<file path="config.mk">
export PLATFORM = ihp-sg13g2
export DESIGN_NAME = pwm_button_cfg_ctrl
export DESIGN_NICKNAME = d
export VERILOG_FILES = /design/src/rtl/pwm_pkg.sv /design/src/rtl/btn_debounce.sv /design/src/rtl/pwm_button_cfg_ctrl.sv
export SDC_FILE = /design/constraint.sdc
export NUM_CORES = 1
export LEC_CHECK = 0
export BUFFER_PORTS_ARGS = -buffer_cell sg13g2_buf_2
export CAP_MARGIN = 20
export CORE_MARGIN = 30
export CORE_UTILIZATION = 50
export CTS_CLUSTER_SIZE = 5
export DETAILED_ROUTE_END_ITERATION = 8
export GPL_TIMING_DRIVEN = 0
export PLACE_DENSITY_LB_ADDON = 0.05
export REMOVE_ABC_BUFFERS = 1
export SLEW_MARGIN = 40
export SYNTH_ARGS = -nofsm -noshare
export SYNTH_HDL_FRONTEND = slang
export SYNTH_HIERARCHICAL = 1
export SYNTH_SLANG_ARGS = --single-unit
</file>
<file path="constraint.sdc">
create_clock -name clk -period 2.71 [get_ports clk]
set_clock_uncertainty 0.05 [all_clocks]
set_input_delay 0.542 -clock clk [delete_from_list [all_inputs] [get_ports clk]]
set_output_delay 0.542 -clock clk [all_outputs]
set_load 0.05 [all_outputs]
</file>
<file path="src/rtl/pwm_pkg.sv">
// Shared definitions for the button-driven PWM front end and the PWM core.
package pwm_pkg;

  // Default register widths, shared with the PWM core.
  localparam int DUTY_W_DEF = 8;
  localparam int DIV_W_DEF  = 8;

  // Button slots inside the per-button vectors of the controller.
  localparam int NUM_BTN      = 4;
  localparam int BTN_INC_DUTY = 0;
  localparam int BTN_DEC_DUTY = 1;
  localparam int BTN_INC_FREQ = 2;
  localparam int BTN_DEC_FREQ = 3;

  // Command chosen by the arbiter for the current cycle.
  // FREQ_UP lowers the divider, FREQ_DN raises it.
  typedef enum logic [2:0] {
    CMD_NONE,
    CMD_DUTY_UP,
    CMD_DUTY_DN,
    CMD_FREQ_UP,
    CMD_FREQ_DN
  } cmd_e;

  // Config handshake towards the PWM core.
  typedef enum logic {
    ST_IDLE,
    ST_PEND
  } state_e;

endpackage

</file>
<file path="src/rtl/btn_debounce.sv">
// One push-button: 2-flop synchroniser, debounce counter, rising-edge event
// and hold-to-repeat timer. evt_o is a single-cycle pulse per step request.
module btn_debounce #(
  parameter int DEB_CYCLES   = 4,
  parameter int REPEAT_DELAY = 16,
  parameter int REPEAT_RATE  = 8
) (
  input  logic clk,
  input  logic rst,
  input  logic btn_i,
  output logic evt_o
);

  localparam int CW   = $clog2(DEB_CYCLES + 1);
  localparam int RMAX = (REPEAT_DELAY > REPEAT_RATE) ? REPEAT_DELAY : REPEAT_RATE;
  localparam int RW   = $clog2(RMAX + 1);

  logic [1:0]    sync_q;
  logic [CW-1:0] deb_cnt_q;
  logic          deb_q;
  logic          deb_prev_q;
  logic [RW-1:0] rep_cnt_q;
  logic          first_q;

  logic          rise;
  logic          rep_hit;
  logic [RW-1:0] rep_tgt;

  // First repeat waits the long delay, later ones use the short rate.
  assign rise    = deb_q & ~deb_prev_q;
  assign rep_tgt = first_q ? RW'(REPEAT_DELAY) : RW'(REPEAT_RATE);
  assign rep_hit = deb_q & deb_prev_q & (rep_cnt_q == rep_tgt);
  assign evt_o   = rise | rep_hit;

  // Synchronise, then flip the debounced level after DEB_CYCLES differing samples.
  always_ff @(posedge clk or negedge rst) begin
    if (!rst) begin
      sync_q     <= '0;
      deb_cnt_q  <= '0;
      deb_q      <= 1'b0;
      deb_prev_q <= 1'b0;
    end else begin
      sync_q     <= {sync_q[0], btn_i};
      deb_prev_q <= deb_q;
      if (sync_q[1] != deb_q) begin
        if (deb_cnt_q == CW'(DEB_CYCLES - 1)) begin
          deb_q     <= ~deb_q;
          deb_cnt_q <= '0;
        end else begin
          deb_cnt_q <= deb_cnt_q + CW'(1);
        end
      end else begin
        deb_cnt_q <= '0;
      end
    end
  end

  // Count cycles since the last event while held; a release parks the timer.
  always_ff @(posedge clk or negedge rst) begin
    if (!rst) begin
      rep_cnt_q <= '0;
      first_q   <= 1'b0;
    end else if (rise) begin
      rep_cnt_q <= RW'(1);
      first_q   <= 1'b1;
    end else if (rep_hit) begin
      rep_cnt_q <= RW'(1);
      first_q   <= 1'b0;
    end else if (deb_q) begin
      rep_cnt_q <= rep_cnt_q + RW'(1);
    end else begin
      rep_cnt_q <= '0;
    end
  end

endmodule

</file>
<file path="src/rtl/pwm_button_cfg_ctrl.sv">
// Button front end for the PWM core: per-button event sources, pending bits,
// fixed-priority arbiter, saturating duty/divider registers and the
// valid/ack config handshake.
module pwm_button_cfg_ctrl
  import pwm_pkg::*;
#(
  parameter int DEB_CYCLES   = 4,
  parameter int DUTY_W       = DUTY_W_DEF,
  parameter int DIV_W        = DIV_W_DEF,
  parameter int DUTY_STEP    = 1,
  parameter int INIT_DUTY    = 128,
  parameter int INIT_DIV     = 255,
  parameter int REPEAT_DELAY = 16,
  parameter int REPEAT_RATE  = 8
) (
  input  logic              clk,
  input  logic              rst,
  input  logic              increase_duty_bt,
  input  logic              decrease_duty_bt,
  input  logic              increase_freq_bt,
  input  logic              decrease_freq_bt,
  input  logic              cfg_ack,
  output logic [DUTY_W-1:0] duty_cfg,
  output logic [DIV_W-1:0]  div_cfg,
  output logic              cfg_valid
);

  localparam logic [DUTY_W:0] DUTY_MAX = {1'b0, {DUTY_W{1'b1}}};
  localparam logic [DUTY_W:0] STEP     = (DUTY_W+1)'(DUTY_STEP);

  logic [NUM_BTN-1:0] btn_raw, evt, clr, pend_q, pend_d;
  cmd_e               cmd;
  logic [DUTY_W-1:0]  duty_q, duty_d;
  logic [DIV_W-1:0]   div_q, div_d;
  logic [DUTY_W:0]    duty_ext;
  logic [DIV_W:0]     div_ext;
  logic               chg;
  state_e             state_q;
  logic               cfg_valid_q;

  assign btn_raw = {decrease_freq_bt, increase_freq_bt, decrease_duty_bt, increase_duty_bt};

  for (genvar g = 0; g < NUM_BTN; g++) begin : g_btn
    btn_debounce #(
      .DEB_CYCLES  (DEB_CYCLES),
      .REPEAT_DELAY(REPEAT_DELAY),
      .REPEAT_RATE (REPEAT_RATE)
    ) u_btn (
      .clk  (clk),
      .rst  (rst),
      .btn_i(btn_raw[g]),
      .evt_o(evt[g])
    );
  end

  // Pick one pending request; an opposing pair on one register cancels out.
  always_comb begin
    cmd = CMD_NONE;
    clr = '0;
    if (pend_q[BTN_DEC_DUTY] && pend_q[BTN_INC_DUTY]) begin
      clr[BTN_DEC_DUTY] = 1'b1;
      clr[BTN_INC_DUTY] = 1'b1;
    end else if (pend_q[BTN_DEC_DUTY]) begin
      cmd = CMD_DUTY_DN;
      clr[BTN_DEC_DUTY] = 1'b1;
    end else if (pend_q[BTN_INC_DUTY]) begin
      cmd = CMD_DUTY_UP;
      clr[BTN_INC_DUTY] = 1'b1;
    end else if (pend_q[BTN_DEC_FREQ] && pend_q[BTN_INC_FREQ]) begin
      clr[BTN_DEC_FREQ] = 1'b1;
      clr[BTN_INC_FREQ] = 1'b1;
    end else if (pend_q[BTN_DEC_FREQ]) begin
      cmd = CMD_FREQ_DN;
      clr[BTN_DEC_FREQ] = 1'b1;
    end else if (pend_q[BTN_INC_FREQ]) begin
      cmd = CMD_FREQ_UP;
      clr[BTN_INC_FREQ] = 1'b1;
    end
  end

  // Step in one extra bit so over/underflow is visible, then clamp.
  // The divider never reaches 0.
  always_comb begin
    duty_d   = duty_q;
    div_d    = div_q;
    duty_ext = '0;
    div_ext  = '0;
    case (cmd)
      CMD_DUTY_UP: begin
        duty_ext = {1'b0, duty_q} + STEP;
        duty_d   = (duty_ext > DUTY_MAX) ? DUTY_MAX[DUTY_W-1:0] : duty_ext[DUTY_W-1:0];
      end
      CMD_DUTY_DN: begin
        duty_ext = {1'b0, duty_q} - STEP;
        duty_d   = duty_ext[DUTY_W] ? '0 : duty_ext[DUTY_W-1:0];
      end
      CMD_FREQ_UP: begin
        div_ext = {1'b0, div_q} - (DIV_W+1)'(1);
        div_d   = (div_ext[DIV_W] || div_ext == '0) ? DIV_W'(1) : div_ext[DIV_W-1:0];
      end
      CMD_FREQ_DN: begin
        div_ext = {1'b0, div_q} + (DIV_W+1)'(1);
        div_d   = div_ext[DIV_W] ? '1 : div_ext[DIV_W-1:0];
      end
      default: ;
    endcase
  end

  // A new event wins over the clear of the same slot.
  assign pend_d = (pend_q & ~clr) | evt;
  assign chg    = (duty_d != duty_q) || (div_d != div_q);

  // Pending bits and config registers.
  always_ff @(posedge clk or negedge rst) begin
    if (!rst) begin
      pend_q <= '0;
      duty_q <= DUTY_W'(INIT_DUTY);
      div_q  <= DIV_W'(INIT_DIV);
    end else begin
      pend_q <= pend_d;
      duty_q <= duty_d;
      div_q  <= div_d;
    end
  end

  // Handshake: any real change raises valid; ack drops it unless a change lands the same cycle.
  always_ff @(posedge clk or negedge rst) begin
    if (!rst) begin
      state_q     <= ST_IDLE;
      cfg_valid_q <= 1'b0;
    end else begin
      case (state_q)
        ST_IDLE: if (chg) begin
          state_q     <= ST_PEND;
          cfg_valid_q <= 1'b1;
        end
        ST_PEND: if (cfg_ack && !chg) begin
          state_q     <= ST_IDLE;
          cfg_valid_q <= 1'b0;
        end
        default: begin
          state_q     <= ST_IDLE;
          cfg_valid_q <= 1'b0;
        end
      endcase
    end
  end

  assign duty_cfg  = duty_q;
  assign div_cfg   = div_q;
  assign cfg_valid = cfg_valid_q;

endmodule
</file>
==> impl_metrics.ini <==
[run_status]
outcome = finished with violations
violations = max-fanout violations

[timing]
tightest_slew_ns = 0.259
drv_fanout = 1
finalMaxSlewViolations = 0
clock.fmax_mhz = 618
finalSetupTns_ns = 0
min_period_over_period_pct = 59.7
setup_viol = 0
final-hold-violation-count = 0
min_period_ns = 1.62
rsz0062_at_grt = no
slew_headroom_pct = 89.7

[clocking]
clock_latency_ns = 0.33
cts_made_buffers = 17
cts_setup_buffers = 0
hold_buffers = 0
clk_path_buf_depth = 2
cts_max_level = 4
cts-root-buf = buf_4
path_clk_slew_ns = 0.03
cts_tree = done
cts_sinks = 74
cts_resized = 0

[synthesis]
synth_cells = 368
ys.flop_type = dfrbpq_1
synthTopCellsByArea = dfrbpq_1 55%, nor2_1 5.7%, o21ai_1 4.9%, nand2_1 3.1%, xnor2_1 2.9%
ys_types = 34
synth_common_cells = 74 x dfrbpq_1, 51 x nor2_1, 35 x o21ai_1, 28 x nand2_1, 20 x inv_1
postSynthAreaPerCell_sq_um = 17.8
synth_seq_cells = 74
ys_warn_count = 7
netlist.top_cell.by_area = dfrbpq_1
yosysSeqAreaShare_pct = 55.4
synth_most_common_cell = dfrbpq_1
synth_area_sq_um = 6540
yosysTopAreaCellShare_pct = 55.4

[global_routing]
grt_max_degree = 17
grt_pass1_wl_um = 16000
antenna_found_initial = 0
grt_pass1_vias = 2772
grt_use_total_pct = 4.44
grt-ovfl-total = 0

[floorplan]
dieArea_sq_um = 30400
die_y_um = 174
num_io_pins = 24
start_util_pct = 50.7
num_rows = 30
die_w_um = 174
core_sq_um = 12900
taps = 0

[final_layout]
syn2layout_area_growth_pct = 10.8
layout-drive-gt1-share_pct = 11.7
nNetsFinal = 432
final_util_pct = 56.2
num_antenna_cells = 0

[power]
power_density_nw_per_um2 = 533
ir_worst_vdd_mv = 5.56
p_sw_mw = 1.13
p_comb_share_pct = 26.8
p_int_mw = 2.73
seq_power_share_pct = 54.1
p_leak_nw = 393
clkPwrFrac_pct = 19.1
swShare_pct = 29.3

[setup_path]
critPathLaunchType = register
critPathKind = register to primary output
rr_endpoint = cfg_valid
critPathMaxStageDelay_ns = 0.21
crit_arrival_ns = 1.03
end_kind = primary output
cp_max_fo = 8
reg2reg_depth = 6
crit_required_ns = 2.12
worst_path_max_delay_cell = dfrbpq_1
crit_start = div_cfg[1]
rrSetupSlack_ns = 1.25
crit_path_cell_trace = buf_1 -> inv_1 -> buf_2
r2r-start = pend_q[0]
endpoint = div_cfg[1]

[routing]
routed_wl_um = 9700
drt_iter0_drc = 153
vias_per_cell = 6.32
routedWlPerCell_um = 22.6
metal3WireLength_um = 4400
drc = 0
route.antenna.remaining_nets = 0
drt_first_pass_iters = 4
vias = 2711
dr_wl_metal4_um = 112
wl_metal2_um = 5180

[job]
maxCapViolCount = 0

[placement]
routabilityCongestion = 0.489
portBuffers = 23
dp_hpwl_um = 6940

[worst_hold_path]
hp-class = register to register
==> logic make-up (layout without fill, tap and decap cells) <==
logic type | Yosys count | after routing | share of synthesized area, %
flops | 74 | 74 | 55.4
compound gates | 72 | 72 | 11.1
simple gates | 163 | 163 | 22.1
buf+inv | 24 | 85 | 2.69
xor+xnor | 25 | 25 | 5.55
mux | 10 | 10 | 3.08
==> power by group through the flow <==
stage / clock network (mW) / logic, mW / registers, mW
detailed placement: 0 / 1.03 / 2.10
floorplan: 0 / 0.684 / 2.15
global placement: 0 / 0.962 / 2.13
global route: 0.798 / 1.13 / 2.12
CTS: 0.757 / 1.04 / 2.09
finish: 0.738 / 1.03 / 2.09
==> metrics by stage <==
stage	hold slack [ns]	worst slack [ns]	std cells	instance area, sq um	power (mW)
2_1_floorplan	0.134	1.44	364	6470	2.84
3_3_place_gp	0.134	0.956	387	6680	3.09
3_5_place_dp	0.135	1.20	406	6820	3.13
4_1_cts	0.144	1.09	429	7240	3.89
5_1_grt	0.146	1.00	429	7240	4.05
6_report	0.144	1.09	429	7240	3.86
==> placed cells by master (no fill, tap or decap), drive strengths merged, types with 7 or more instances in the layout <==
master / count
xor2: 12
nand2: 29
nand4: 9
o21ai: 35
buf: 59
and2: 13
a22oi: 8
a221oi: 7
nand3: 17
a21oi: 17
nor2b: 11
mux2: 9
dfrbpq: 74
xnor2: 13
inv: 26
nor2: 52
nor3: 8
==> registers in the layout, summed over array words and instances, names as in the netlist <==
register / flops
g_btn.u_btn/sync_q: 8
g_btn.u_btn/first_q: 4
g_btn.u_btn/rep_cnt_q: 20
state_q: 1
g_btn.u_btn/deb_prev_q: 4
pend_q: 4
g_btn.u_btn/deb_cnt_q: 12
g_btn.u_btn/deb_q: 4
cfg_valid: 1
div_cfg: 8
duty_cfg: 8
==> worst max-delay path: cells and delay by family (launching register included) <==
kind	cells	cell delay, ns
buffers and inverters	3	0.49
flip-flops	1	0.21
==> per-layer routing <==
layer   up-vias  global-route usage [%]  part of all wire, %
Metal2     1225                    11.2                   53
Metal1     1453                       -                    -
Metal3       33                    7.05                   45
Metal4        0                       0                  1.2
Metal5        -                       0                    0
==> area by class of cell <==
type	count	area [sq um]
clock buffer	17	392
clock inverter	6	32.7
fill	690	5660
inverter	20	109
multi-input combinational	270	2740
sequential	74	3630
timing repair buffer	42	347
==> worst min-delay path by stage <==
stage | depth (start not counted) | slack, ns | endpoint | startpoint
finish | 0 | 0.14 | g_btn[1].u_btn/sync_q[1] | g_btn[1].u_btn/sync_q[0]
CTS | 0 | 0.14 | g_btn[1].u_btn/sync_q[1] | g_btn[1].u_btn/sync_q[0]
detailed placement | 0 | 0.13 | g_btn[1].u_btn/sync_q[1] | g_btn[1].u_btn/sync_q[0]
global route | 0 | 0.15 | g_btn[0].u_btn/sync_q[1] | g_btn[0].u_btn/sync_q[0]
global placement | 0 | 0.13 | g_btn[0].u_btn/sync_q[1] | g_btn[0].u_btn/sync_q[0]
floorplan | 0 | 0.13 | g_btn[0].u_btn/sync_q[1] | g_btn[0].u_btn/sync_q[0]
Power figures use the tool's default switching activity.
